### src/rtl/cic3_row_readout_sched.sv
// -----------------------------------------------------------------------------
// cic3_row_readout_sched
//
// Readout scheduler for one row of CIC3 decimation filters. Each accepted
// decimated-sample strobe takes a snapshot of every filter output and latches
// the channel mask. The enabled channels are then drained onto a single
// valid/ready port, lowest index first.
//
// Ports
//   clk_i            filter high-speed clock (only clock)
//   reset_i          synchronous, active-high reset
//   enable_i         when 1, sample strobes may be accepted
//   sample_strobe_i  one-cycle pulse per decimated output sample
//   chan_mask_i      1 = channel included in readout
//   filt_out_i       flattened filter outputs, channel i at [i*OUT_WIDTH +: OUT_WIDTH]
//   rd_data_o        snapshot value of the presented channel
//   rd_chan_o        index of the presented channel
//   rd_valid_o       word presented
//   rd_ready_i       consumer accepts the word
//   rd_first_o       presented word is the first of its frame
//   rd_last_o        presented word is the last of its frame
//   rd_frame_o       frame counter stamped on every word, wraps 255 -> 0
//   busy_o           a frame is in progress
//   overrun_o        one-cycle pulse when a strobe is dropped
//   overrun_cnt_o    dropped-strobe count, saturates at 255
//   dbg_state_o      current FSM state (0 = IDLE, 1 = SCAN)
//
// Handshake: a word transfers in any cycle where rd_valid_o and rd_ready_i are
// both 1. rd_valid_o is a register and never looks at rd_ready_i; once it is
// raised it stays high, and rd_data_o/rd_chan_o/rd_first_o/rd_last_o/
// rd_frame_o hold their values until the transfer happens.
// -----------------------------------------------------------------------------
module cic3_row_readout_sched #(
    parameter int NUM_FILTERS = 24,
    parameter int OUT_WIDTH   = 25,
    parameter int CH_WIDTH    = 5
) (
    input  logic                             clk_i,
    input  logic                             reset_i,
    input  logic                             enable_i,
    input  logic                             sample_strobe_i,
    input  logic [NUM_FILTERS-1:0]           chan_mask_i,
    input  logic [NUM_FILTERS*OUT_WIDTH-1:0] filt_out_i,
    output logic [OUT_WIDTH-1:0]             rd_data_o,
    output logic [CH_WIDTH-1:0]              rd_chan_o,
    output logic                             rd_valid_o,
    input  logic                             rd_ready_i,
    output logic                             rd_first_o,
    output logic                             rd_last_o,
    output logic [7:0]                       rd_frame_o,
    output logic                             busy_o,
    output logic                             overrun_o,
    output logic [7:0]                       overrun_cnt_o,
    output logic                             dbg_state_o
);

    typedef enum logic {
        IDLE = 1'b0,
        SCAN = 1'b1
    } state_e;

    // -------------------------------------------------------------------------
    // State
    // -------------------------------------------------------------------------
    state_e                 state_q, state_d;
    logic [CH_WIDTH-1:0]    ptr_q, ptr_d;
    logic [NUM_FILTERS-1:0] mask_q, mask_d;
    logic [7:0]             frame_q, frame_d;
    logic                   valid_q, valid_d;
    logic                   ovr_q, ovr_d;
    logic [7:0]             ovr_cnt_q, ovr_cnt_d;
    logic [OUT_WIDTH-1:0]   snap_q [NUM_FILTERS];

    // -------------------------------------------------------------------------
    // Channel selection
    //   sel_idx   : lowest set bit of mask_q at or above ptr_q
    //   first_idx : lowest set bit of mask_q
    //   last_idx  : highest set bit of mask_q
    // Everything here is derived from registers only, so the presented word
    // cannot depend on rd_ready_i.
    // -------------------------------------------------------------------------
    logic [CH_WIDTH-1:0]  sel_idx;
    logic [CH_WIDTH-1:0]  first_idx;
    logic [CH_WIDTH-1:0]  last_idx;
    logic                 sel_found;
    logic [OUT_WIDTH-1:0] sel_data;

    always_comb begin
        sel_idx   = '0;
        sel_found = 1'b0;
        for (int i = 0; i < NUM_FILTERS; i++) begin
            if (mask_q[i] && (i >= int'(ptr_q)) && !sel_found) begin
                sel_idx   = CH_WIDTH'(i);
                sel_found = 1'b1;
            end
        end
    end

    always_comb begin
        first_idx = '0;
        for (int i = NUM_FILTERS - 1; i >= 0; i--) begin
            if (mask_q[i]) begin
                first_idx = CH_WIDTH'(i);
            end
        end
    end

    always_comb begin
        last_idx = '0;
        for (int i = 0; i < NUM_FILTERS; i++) begin
            if (mask_q[i]) begin
                last_idx = CH_WIDTH'(i);
            end
        end
    end

    // Snapshot mux written as a compare loop so the index never runs past the
    // array when CH_WIDTH can address more entries than NUM_FILTERS.
    always_comb begin
        sel_data = '0;
        for (int i = 0; i < NUM_FILTERS; i++) begin
            if (sel_idx == CH_WIDTH'(i)) begin
                sel_data = snap_q[i];
            end
        end
    end

    // -------------------------------------------------------------------------
    // Control terms
    // -------------------------------------------------------------------------
    logic in_scan;
    logic qualify;
    logic handshake;
    logic final_hs;
    logic accept;

    assign in_scan   = (state_q == SCAN);
    assign qualify   = sample_strobe_i & enable_i & (|chan_mask_i);
    assign handshake = valid_q & rd_ready_i;
    assign final_hs  = handshake & (sel_idx == last_idx);
    // A strobe landing on the last transfer of a frame starts the next frame
    // straight away, so there is no idle bubble between frames.
    assign accept    = qualify & (~in_scan | final_hs);

    always_comb begin
        state_d   = state_q;
        ptr_d     = ptr_q;
        mask_d    = mask_q;
        frame_d   = frame_q;
        ovr_cnt_d = ovr_cnt_q;

        if (final_hs) begin
            frame_d = frame_q + 8'd1;
        end

        if (accept) begin
            state_d = SCAN;
            ptr_d   = '0;
            mask_d  = chan_mask_i;
        end else if (final_hs) begin
            state_d = IDLE;
        end else if (handshake) begin
            ptr_d = sel_idx + CH_WIDTH'(1);
        end

        // A qualifying strobe that cannot start a frame is dropped; the frame
        // in flight keeps its snapshot and mask.
        ovr_d = qualify & in_scan & ~final_hs;
        if (ovr_d && (ovr_cnt_q != 8'hFF)) begin
            ovr_cnt_d = ovr_cnt_q + 8'd1;
        end

        valid_d = (state_d == SCAN);
    end

    // -------------------------------------------------------------------------
    // Registers (FSM, counters, snapshot)
    // -------------------------------------------------------------------------
    always_ff @(posedge clk_i) begin
        if (reset_i) begin
            state_q   <= IDLE;
            ptr_q     <= '0;
            mask_q    <= '0;
            frame_q   <= '0;
            valid_q   <= 1'b0;
            ovr_q     <= 1'b0;
            ovr_cnt_q <= '0;
            for (int i = 0; i < NUM_FILTERS; i++) begin
                snap_q[i] <= '0;
            end
        end else begin
            state_q   <= state_d;
            ptr_q     <= ptr_d;
            mask_q    <= mask_d;
            frame_q   <= frame_d;
            valid_q   <= valid_d;
            ovr_q     <= ovr_d;
            ovr_cnt_q <= ovr_cnt_d;
            if (accept) begin
                for (int i = 0; i < NUM_FILTERS; i++) begin
                    snap_q[i] <= filt_out_i[i*OUT_WIDTH +: OUT_WIDTH];
                end
            end
        end
    end

    // -------------------------------------------------------------------------
    // Outputs. The presented-word fields are forced to 0 outside SCAN so the
    // port reads all-zero after reset and between frames.
    // -------------------------------------------------------------------------
    assign rd_valid_o    = valid_q;
    assign rd_data_o     = in_scan ? sel_data : '0;
    assign rd_chan_o     = in_scan ? sel_idx : '0;
    assign rd_first_o    = in_scan & (sel_idx == first_idx);
    assign rd_last_o     = in_scan & (sel_idx == last_idx);
    assign rd_frame_o    = frame_q;
    assign busy_o        = in_scan;
    assign overrun_o     = ovr_q;
    assign overrun_cnt_o = ovr_cnt_q;
    assign dbg_state_o   = state_q;

endmodule

### config.mk
export PLATFORM = ihp-sg13g2
export DESIGN_NAME = cic3_row_readout_sched
export DESIGN_NICKNAME = d
export VERILOG_FILES = /design/src/rtl/cic3_row_readout_sched.sv
export SDC_FILE = /design/constraint.sdc
export NUM_CORES = 1
export LEC_CHECK = 0
export BUFFER_PORTS_ARGS = -buffer_cell sg13g2_buf_2
export CORE_MARGIN = 30
export CORE_UTILIZATION = 55
export DETAILED_ROUTE_END_ITERATION = 10
export PLACE_DENSITY = 0.81
export SYNTH_ARGS = -nofsm -noshare
export SYNTH_HDL_FRONTEND = slang
export SYNTH_SLANG_ARGS = --single-unit
### constraint.sdc
create_clock -name clk_i -period 3.4 [get_ports clk_i]
set_input_delay 0.34 -clock clk_i [delete_from_list [all_inputs] [get_ports clk_i]]
set_output_delay 0.34 -clock clk_i [all_outputs]
set_load 0.02 [all_outputs]
==> impl_metrics.tcl, run 1 <==
set metrics [dict create \
    status "complete, but fails checks" \
    violations "max-fanout violations" \
    cpMaxStageDelayCell "and4_2" \
    drive_above_1_share_pct 17.5 \
    min_from "filt_out_i[71]" \
    top_layer "Metal5" \
    cp_max_fo 8 \
    reg2reg_from "ptr_q[1]" \
    critPathKind "register to primary output" \
    grt_pass1_vias 30000 \
    path_clk_slew_ns 0.03 \
    cp-end-kind "primary output" \
    ant_nets 0 \
    route.metal3.wl_um 77600 \
    clock_latency_ns 0.35 \
    die-area_sq_um 152000 \
    fin_nets 5878 \
    post_drt_wl_per_cell_um 32.4 \
    ys_types 41 \
    power.total_mw 19.5 \
    vias 30200 \
    irDropWorstVdd_mv 9.15 \
    first_pass_iters 5 \
    p_comb_share_pct 7.2 \
    vias_per_cell 5.73 \
    start_util_pct 55.3 \
    num-fill-cells 5282 \
    cts_tree "built" \
    max_cap_viol_count 0 \
    worstHoldEndpoint "snap_q[0][71]" \
    skew_ns 0.0153 \
    syn2layout_area_growth_pct 23.2 \
    holdPathStages 3 \
    cts_buffers 98 \
    cts_sinks 647 \
    clock_path_buffers 3 \
    cp_cell_sequence "buf_4 > or2_1 > a21o_1 > a221oi_1 > buf_1 > buf_1 > o21ai_1 > nand4_1 > nand4_1 > nor2_1 > and4_2 > buf_4 > buf_2 > nand2_1 > nand4_1 > and2_1 > buf_2" \
    hold_viol_final 0 \
    grt_max_degree 17 \
    avgSynthCellArea_sq_um 16.1 \
    placed_area_sq_um 68200 \
    portBuffers 680 \
    yosysWarnings 1 \
    fin_crit_ns 3.23 \
    cts_max_level 4 \
    internal-power_mw 16.1 \
    ios 681 \
    reg2reg_depth 19 \
    metal2_length_um 80100 \
    track_usage_pct 14.0 \
    overflow 0 \
    finalSetupViolCount 0 \
    report.final.slew_viol_count 0 \
    timing.rr.end "snap_q[1][189]" \
    drv_fanout 1 \
    wirelength_um 170000 \
    p_switching_mw 3.41 \
    place_hpwl_um 142000 \
    fin_crit_sh_pct 95.1 \
    final_area_sq_um 73800 \
    netlist_instances 3713 \
    p_clk_share_pct 36.9 \
    critPathMostFrequentCell "nand4_1" \
    die_x_um 390 \
    max_freq_mhz 309 \
    p_sw_share_pct 17.5 \
    antenna_cells 0 \
    drc_errors 0 \
    r2r_slack_ns 0.24 \
    crit_required_ns 3.06 \
    tightest_slew_ns 0.529 \
    cp.arrival_ns 2.89 \
    layout_common_cells "753 x nand2_1, 737 x buf_2, 674 x o21ai_1" \
    nWellTaps 0 \
    cp_slowest_stage_delay_ns 0.29 \
    synthFlopType "dfrbpq_1" \
    layout_commonest_cell "nand2_1" \
    power_leakage_nw 2620 \
    dpl_worst_slack_ns 0.184 \
    cp-start-kind "register" \
    rows 87 \
    holdWs_ns 0.162 \
    power_frac_seq_pct 55.9 \
    p_per_area_nw_per_um2 265 \
    clock-root-buffer "buf_16" \
    slew_headroom_pct 78.9 \
    gp_congestion 0.629 \
    die_y_um 390 \
    core_area_sq_um 108000 \
    ys_seq_area_share_pct 53.0 \
    grt_pass1_wl_um 238000 \
    hold_path.class "input pin to register" \
    drt-initial-drc-count 2257 \
    fin_tns_setup_ns 0 \
    ys_ff_latch 647 \
    dr_wl_metal4_um 12100 \
    synth_area_sq_um 59900 \
    setup_ws_ns 0.167 \
    antenna_found_initial 2 \
]
## repair_timing
item                                    4_1_cts  5_1_grt
hold buffers                                  0        0
endpoints found under the setup margin       25       26
gates resized for setup                      14       39
pin swaps                                     4       31
setup buffers                                 2       31
## worst max-delay path, delay by kind of cell (launching register included)
family	cells	cell delay, ns
compound gates	3	0.44
buf+inv	6	0.79
flops	1	0.23
simple gates	8	1.10
## worst max path at each step
stage	startpoint	end	slack, ns	cells after the start
after detailed placement	ptr_q[1]	rd_data_o[8]	0.18	15
final	ptr_q[3]	rd_data_o[19]	0.17	17
after floorplan	ptr_q[3]	mask_q[0]	0.93	22
after global routing	ptr_q[1]	rd_data_o[9]	-0.02	16
after CTS	ptr_q[0]	rd_data_o[12]	0.009	16
after global placement	ptr_q[1]	rd_data_o[8]	0.21	15
## metal layers
layer	GRT usage (%)	vias up
Metal3	23.0	1398
Metal5	0.0952	-
Metal4	1.13	44
Metal2	32.9	13700
Metal1	-	15000
## synth_stat cells (3+ instances only)
cell type	count	area share [%]
buf_1	112	1.4
or3_1	6	0.13
or2_1	10	0.15
a21o_1	13	0.28
buf_2	73	1.1
nand2_1	753	9.1
buf_4	15	0.36
and3_2	3	0.064
a22oi_1	156	2.8
nand2b_1	15	0.23
a21oi_1	90	1.4
nand3_1	15	0.23
a221oi_1	83	2.0
nand2_2	5	0.091
and4_1	8	0.19
and2_1	69	1.0
nor4_1	13	0.24
nor2b_1	16	0.24
o21ai_1	674	10
nand4_1	86	1.6
nor4_2	3	0.11
mux2_1	9	0.27
nor2_1	58	0.70
and3_1	5	0.11
buf_8	19	0.75
xor2_1	5	0.12
nor3_1	10	0.15
dfrbpq_1	647	53
xnor2_1	4	0.097
buf_16	75	5.7
inv_1	647	5.9
## cell type report
cell class / count / area [sq um] / share of cell area, %
Inverter: 649 / 3540 / 4.79
Multi-Input combinational cell: 2122 / 19200 / 26.0
Timing Repair Buffer: 1084 / 9540 / 12.9
Sequential cell: 647 / 31700 / 43.0
Tie cell: 647 / 4700 / 6.37
Clock inverter: 1 / 5.44 / 0.00738
Clock buffer: 113 / 5130 / 6.95
## kinds of logic (layout without fill, tap and decap cells)
family	Yosys count	in the layout	synth area share, %
buffers and inverters	943	1847	15.2
DFF	647	647	53.0
xor gates and xnor gates	9	9	0.218
other	1	647	0.0121
AOI/OAI and AO/OA	1019	1019	16.8
and+or+nand+nor	1085	1085	14.6
muxes	9	9	0.273
## sequential cells by signal (all words and copies together) (netlist names)
| name | flops |
|---|---|
| rd_valid_o | 1 |
| snap_q | 600 |
| overrun_o | 1 |
| mask_q | 24 |
| rd_frame_o | 8 |
| overrun_cnt_o | 8 |
| ptr_q | 5 |
## power by group through the flow
stage	Combinational (mW)	Clock (mW)	Sequential, mW
2_1_floorplan	0.911	0	10.9
3_3_place_gp	1.30	0	11.0
3_5_place_dp	1.33	0	11.0
4_1_cts	1.34	7.18	10.9
5_1_grt	1.54	7.44	10.9
6_report	1.41	7.20	10.9
## stage by stage
step / util, % / std cells
4_1_cts: 67.7 / 5232
6_report: 68.1 / 5263
3_3_place_gp: 62.9 / 5112
3_5_place_dp: 62.9 / 5116
2_1_floorplan: - / 4359
5_1_grt: 68.1 / 5263
Power figures use the tool's default switching activity.
==> run 2: changes to the inputs <==
--- a/config.mk
+++ b/config.mk
@@ -10,4 +10,6 @@
 export CORE_UTILIZATION = 55
+export CTS_BUF_LIST = sg13g2_buf_8
 export DETAILED_ROUTE_END_ITERATION = 10
 export PLACE_DENSITY = 0.81
+export REMOVE_ABC_BUFFERS = 1
 export SYNTH_ARGS = -nofsm -noshare
==> constraint.sdc (replaced) <==
create_clock -name clk_i -period 3.4 [get_ports clk_i]
set_input_delay 0.17 -clock clk_i [delete_from_list [all_inputs] [get_ports clk_i]]
set_output_delay 0.17 -clock clk_i [all_outputs]
set_load 0.02 [all_outputs]
==> impl_metrics.tcl, run 2 (synthesis results as in run 1) <==
set metrics [dict create \
    status "complete, but fails checks" \
    violations "max-fanout violations" \
    hold_viol_final 0 \
    antenna_found_initial 1 \
    max_freq_mhz 311 \
    cts_sinks 647 \
    finalSetupViolCount 0 \
    r2r_slack_ns 0.18 \
    drive_above_1_share_pct 15.7 \
    multi_input_area_sq_um 19100 \
    cts_buffers 99 \
    overflow 0 \
    die-area_sq_um 152000 \
    gp_congestion 0.633 \
    num-fill-cells 4216 \
    report.final.slew_viol_count 0 \
    ant_nets 0 \
    grt_max_degree 17 \
    clock-root-buffer "buf_8" \
    fin_crit_ns 3.22 \
    ios 681 \
    skew_ns 0.0213 \
    cts_tree "built" \
    max_cap_viol_count 0 \
    cp.arrival_ns 3.44 \
    drv_fanout 1 \
    vias_per_cell 6.29 \
    core_area_sq_um 108000 \
    critPathKind "register to register" \
    irDropWorstVdd_mv 4.56 \
    power.total_mw 17.5 \
    tightest_slew_ns 0.692 \
    largest_reg_flops 600 \
    portBuffers 680 \
    first_pass_iters 6 \
    syn2layout_area_growth_pct 36.3 \
    fin_nets 6498 \
    cp-start-kind "register" \
    dpl_worst_slack_ns 0.0835 \
    fin_util_pct 75.3 \
    path_clk_slew_ns 0.03 \
    p_switching_mw 3.37 \
    final_area_sq_um 81600 \
    p_per_area_nw_per_um2 214 \
    crit_required_ns 3.62 \
    die_x_um 390 \
    regMostFlops "snap_q" \
    post-place-cells 5126 \
    holdWs_ns 0.0393 \
    hold_path.class "input pin to register" \
    reg.largest.list "snap_q (600), mask_q (24)" \
    power_leakage_nw 2400 \
    cp_max_fo 8 \
    drt-initial-drc-count 4329 \
    p_clk_share_pct 26.3 \
    place_hpwl_um 135000 \
    start_util_pct 55.3 \
    layout_commonest_cell "nand2_1" \
    cp-end-kind "register" \
    fin_crit_sh_pct 94.7 \
    internal-power_mw 14.1 \
    regArea_sq_um 31700 \
    grt_pass1_vias 34500 \
    rsz0062_at_grt "true" \
    power_frac_seq_pct 62.3 \
    vias 37000 \
    clock_latency_ns 0.40 \
    rows 87 \
    drc_errors 0 \
    wirelength_um 215000 \
    stdcell_count 5888 \
    p_comb_share_pct 11.5 \
    slew_headroom_pct 72.4 \
    post_drt_wl_per_cell_um 36.6 \
    setup_ws_ns 0.181 \
    die_y_um 390 \
    cts_max_level 4 \
    fin_tns_setup_ns 0 \
    nWellTaps 0 \
    p_sw_share_pct 19.3 \
    layout_common_cells "752 x nand2_1, 739 x buf_2, 674 x o21ai_1" \
    placed_area_sq_um 68400 \
    clock_path_buffers 3 \
    grt_pass1_wl_um 297000 \
    track_usage_pct 17.5 \
]
## run 2: path summary, 6_finish.rpt
kind / cells after the start / endpoint / from
max: 18 / snap_q[1][115] / ptr_q[4]
min: 3 / snap_q[0][8] / filt_out_i[8]
max reg2reg: 18 / snap_q[1][115] / ptr_q[4]
min reg2reg: 2 / snap_q[0][68] / snap_q[0][68]
## run 2: routing by layer
layer / wire, um / global-route usage [%] / up-vias / part of all wire [%]
Metal1: - / - / 16300 / -
Metal2: 98300 / 43.7 / 17200 / 46
Metal3: 82200 / 23.9 / 3422 / 38
Metal4: 33900 / 4.88 / 88 / 16
Metal5: 1130 / 0.197 / - / 0.52
## run 2: power by group through the flow
stage | clock network [mW] | logic [mW] | registers, mW
3_3_place_gp | 0 | 1.33 | 11.0
4_1_cts | 4.40 | 1.81 | 10.9
5_1_grt | 4.82 | 2.12 | 10.9
6_report | 4.59 | 2.00 | 10.9
3_5_place_dp | 0 | 1.35 | 11.0
2_1_floorplan | 0 | 1.02 | 11.0
## run 2: area by class of cell
| class | count | share of cell area (%) |
|---|---|---|
| clock inverters | 4 | 0.0311 |
| flip-flops and latches | 647 | 38.9 |
| diodes | 2 | 0.0133 |
| inverters | 649 | 4.34 |
| clock buffers | 114 | 3.30 |
| tie cells | 647 | 5.76 |
| repair buffers | 1703 | 24.2 |
| multi-input cells | 2122 | 23.5 |
## run 2: critical path, stage by stage (launching register included)
cell and delay, ns:
dfrbpq_1 0.30, buf_2 0.19, buf_1 0.13, nand2_2 0.10
o21ai_1 0.23, nand3b_1 0.24, o21ai_1 0.19, a21oi_1 0.10
and3_2 0.15, a221oi_1 0.20, and3_2 0.20, o21ai_1 0.07
buf_2 0.11, buf_2 0.09, buf_8 0.09, buf_8 0.08
buf_1 0.17, buf_1 0.20, o21ai_1 0.21
## run 2: timing repair
| action | 4_1_cts | 5_1_grt |
|---|---|---|
| hold endpoints to repair | 620 | 2 |
| pin swaps | 6 | 17 |
| gates resized for setup | 10 | 32 |
| endpoints found under the setup margin | 22 | 417 |
| setup buffers | 6 | 14 |
| hold buffers | 620 | 2 |
==> run 3: changes to the inputs <==
- PLACE_DENSITY: 0.81 -> not set
- PLACE_DENSITY_LB_ADDON: not set -> 0.2
==> impl_metrics.tcl, run 3 (synthesis results as in run 1) <==
set metrics [dict create \
    metal2_usage_pct 39.4 \
    num-fill-cells 4387 \
    layout_commonest_cell "nand2_1" \
    status "complete, but fails checks" \
    post_drt_wl_per_cell_um 33.2 \
    grt.busiest_layer "Metal2" \
    p_per_area_nw_per_um2 212 \
    antenna_found_initial 1 \
    hold_path.class "input pin to register" \
    internal-power_mw 14.1 \
    crit_required_ns 3.23 \
    stdcell_count 5886 \
    grt_pass1_wl_um 271000 \
    holdWs_ns 0.0681 \
    p_sw_share_pct 18.5 \
    holdPathStages 3 \
    cp-end-kind "primary output" \
    post-place-cells 5126 \
    drive_above_1_share_pct 15.2 \
    clock_latency_ns 0.39 \
    critPathKind "register to primary output" \
    fin_nets 6500 \
    placed_area_sq_um 68100 \
    grt_max_degree 17 \
    cts_tree "built" \
    cpMaxStageDelayCell "dfrbpq_1" \
    power_frac_seq_pct 63.1 \
    die_y_um 390 \
    ant_nets 0 \
    cp_max_fo 8 \
    p_clk_share_pct 25.8 \
    tightest_slew_ns 0.526 \
    cts_sinks 647 \
    reg.largest.list "snap_q (600), mask_q (24)" \
    portBuffers 680 \
    core_area_sq_um 108000 \
    grt_pass1_vias 33300 \
    cp_slowest_stage_delay_ns 0.25 \
    violations "max-fanout violations" \
    clock-root-buffer "buf_8" \
    cp.buffers_inverters 6 \
    irDropWorstVdd_mv 12.0 \
    die-area_sq_um 152000 \
    clock_path_buffers 3 \
    ios 681 \
    syn2layout_area_growth_pct 35.8 \
    max_cap_viol_count 0 \
    track_usage_pct 15.8 \
    drc_errors 0 \
    die_x_um 390 \
    report.final.slew_viol_count 0 \
    gp_congestion 0.626 \
    path_clk_slew_ns 0.04 \
    metal4_usage_pct 3.26 \
    slew_headroom_pct 79.0 \
    max_freq_mhz 313 \
    drt-initial-drc-count 3249 \
    finalSetupViolCount 0 \
    cp.arrival_ns 3.02 \
    start_util_pct 55.3 \
    overflow 0 \
    nWellTaps 0 \
    first_pass_iters 5 \
    vias 34900 \
    final_area_sq_um 81300 \
    power_leakage_nw 2370 \
    cpLargestDelayFamily "simple AND/OR/NAND/NOR gates" \
    layout_common_cells "753 x nand2_1, 728 x buf_2, 674 x o21ai_1" \
    fin_crit_ns 3.19 \
    reg2reg_depth 17 \
    fin_crit_sh_pct 93.8 \
    largest_reg_flops 600 \
    cts_max_level 4 \
    cp_cell_sequence "nor2_2 > o21ai_1 > a221oi_1 > buf_2 > or2_2 > nor4_2 > buf_2 > buf_2 > buf_2 > buf_2 > a22oi_1 > nand4_1 > a221oi_1 > nand4_1 > and2_1 > buf_2" \
    cp-start-kind "register" \
    rows 87 \
    rsz0062_at_grt "true" \
    wirelength_um 195000 \
    drv_fanout 1 \
    place_hpwl_um 132000 \
    setup_ws_ns 0.210 \
    dpl_worst_slack_ns 0.290 \
    p_comb_share_pct 11.1 \
    p_switching_mw 3.19 \
    vias_per_cell 5.93 \
    fin_tns_setup_ns 0 \
    grtUsagemetal3_pct 22.4 \
    regMostFlops "snap_q" \
    cp_num_cells 16 \
    cts_buffers 98 \
    skew_ns 0.0124 \
    critPathMostFrequentCell "buf_2" \
    hold_viol_final 0 \
]
==> run 3: cell count changes in the layout (fill, tap and decap cells not counted), moves of 3 or more <==
cell / delta
buf_4: -9
nor3_1: -3
buf_8: -9
buf_1: +33
buf_2: -11
nor3_2: +3
==> run 3: tightest hold or removal path: cells and delay by family <==
kind / cells / cell delay, ns
buffers and inverters: 2 / 0.16
AOI/OAI and AO/OA: 1 / 0.09
==> run 3: power by group through the flow <==
stage / clock network, mW / registers [mW] / logic (mW)
6_report: 4.46 / 10.9 / 1.91
5_1_grt: 4.71 / 10.9 / 2.05
4_1_cts: 4.40 / 10.9 / 1.78
3_5_place_dp: 0 / 11.0 / 1.32
3_3_place_gp: 0 / 11.0 / 1.30
2_1_floorplan: 0 / 11.0 / 1.02
==> run 3: through the flow <==
stage | power, mW | utilization, %
floorplan | 12.0 | -
global route | 17.7 | 75.0
detailed placement | 12.3 | 62.9
global placement | 12.3 | 62.9
finish | 17.2 | 75.0
CTS | 17.0 | 74.7
==> run 3: repair_timing <==
action                                  in CTS  in global routing
endpoints found under the setup margin      23                 40
hold buffers                               617                  5
hold endpoints to repair                   618                  5
gates resized for setup                      7                 36
pin swaps                                    0                 15
setup buffers                                0                 23
==> run 3: final timing paths <==
| path | start | endpoint | slack, ns |
|---|---|---|---|
| worst max-delay path | ptr_q[3] | rd_data_o[5] | 0.21 |
| worst min-delay path | filt_out_i[453] | snap_q[2][53] | 0.07 |
| worst max register to register | ptr_q[2] | snap_q[2][188] | 0.25 |
| worst min register to register | snap_q[2][23] | snap_q[2][23] | 0.28 |
==> run 3: metal layers <==
| metal | routed length, um | share of wire [%] | vias to the layer above |
|---|---|---|---|
| Metal1 | - | - | 16300 |
| Metal2 | 95200 | 49 | 16300 |
| Metal3 | 76700 | 39 | 2338 |
| Metal4 | 23100 | 12 | 42 |
| Metal5 | 494 | 0.25 | - |
==> run 3: cell type report <==
| cell class | instances | area, sq um | area share (%) |
|---|---|---|---|
| antenna | 1 | 5.44 | 0.00670 |
| clock buffer | 113 | 2670 | 3.28 |
| clock inverter | 1 | 5.44 | 0.00670 |
| inverter | 649 | 3540 | 4.35 |
| multi-input combinational | 2122 | 19200 | 23.6 |
| sequential | 647 | 31700 | 39.0 |
| tie | 647 | 4700 | 5.78 |
| timing repair buffer | 1706 | 19500 | 24.0 |
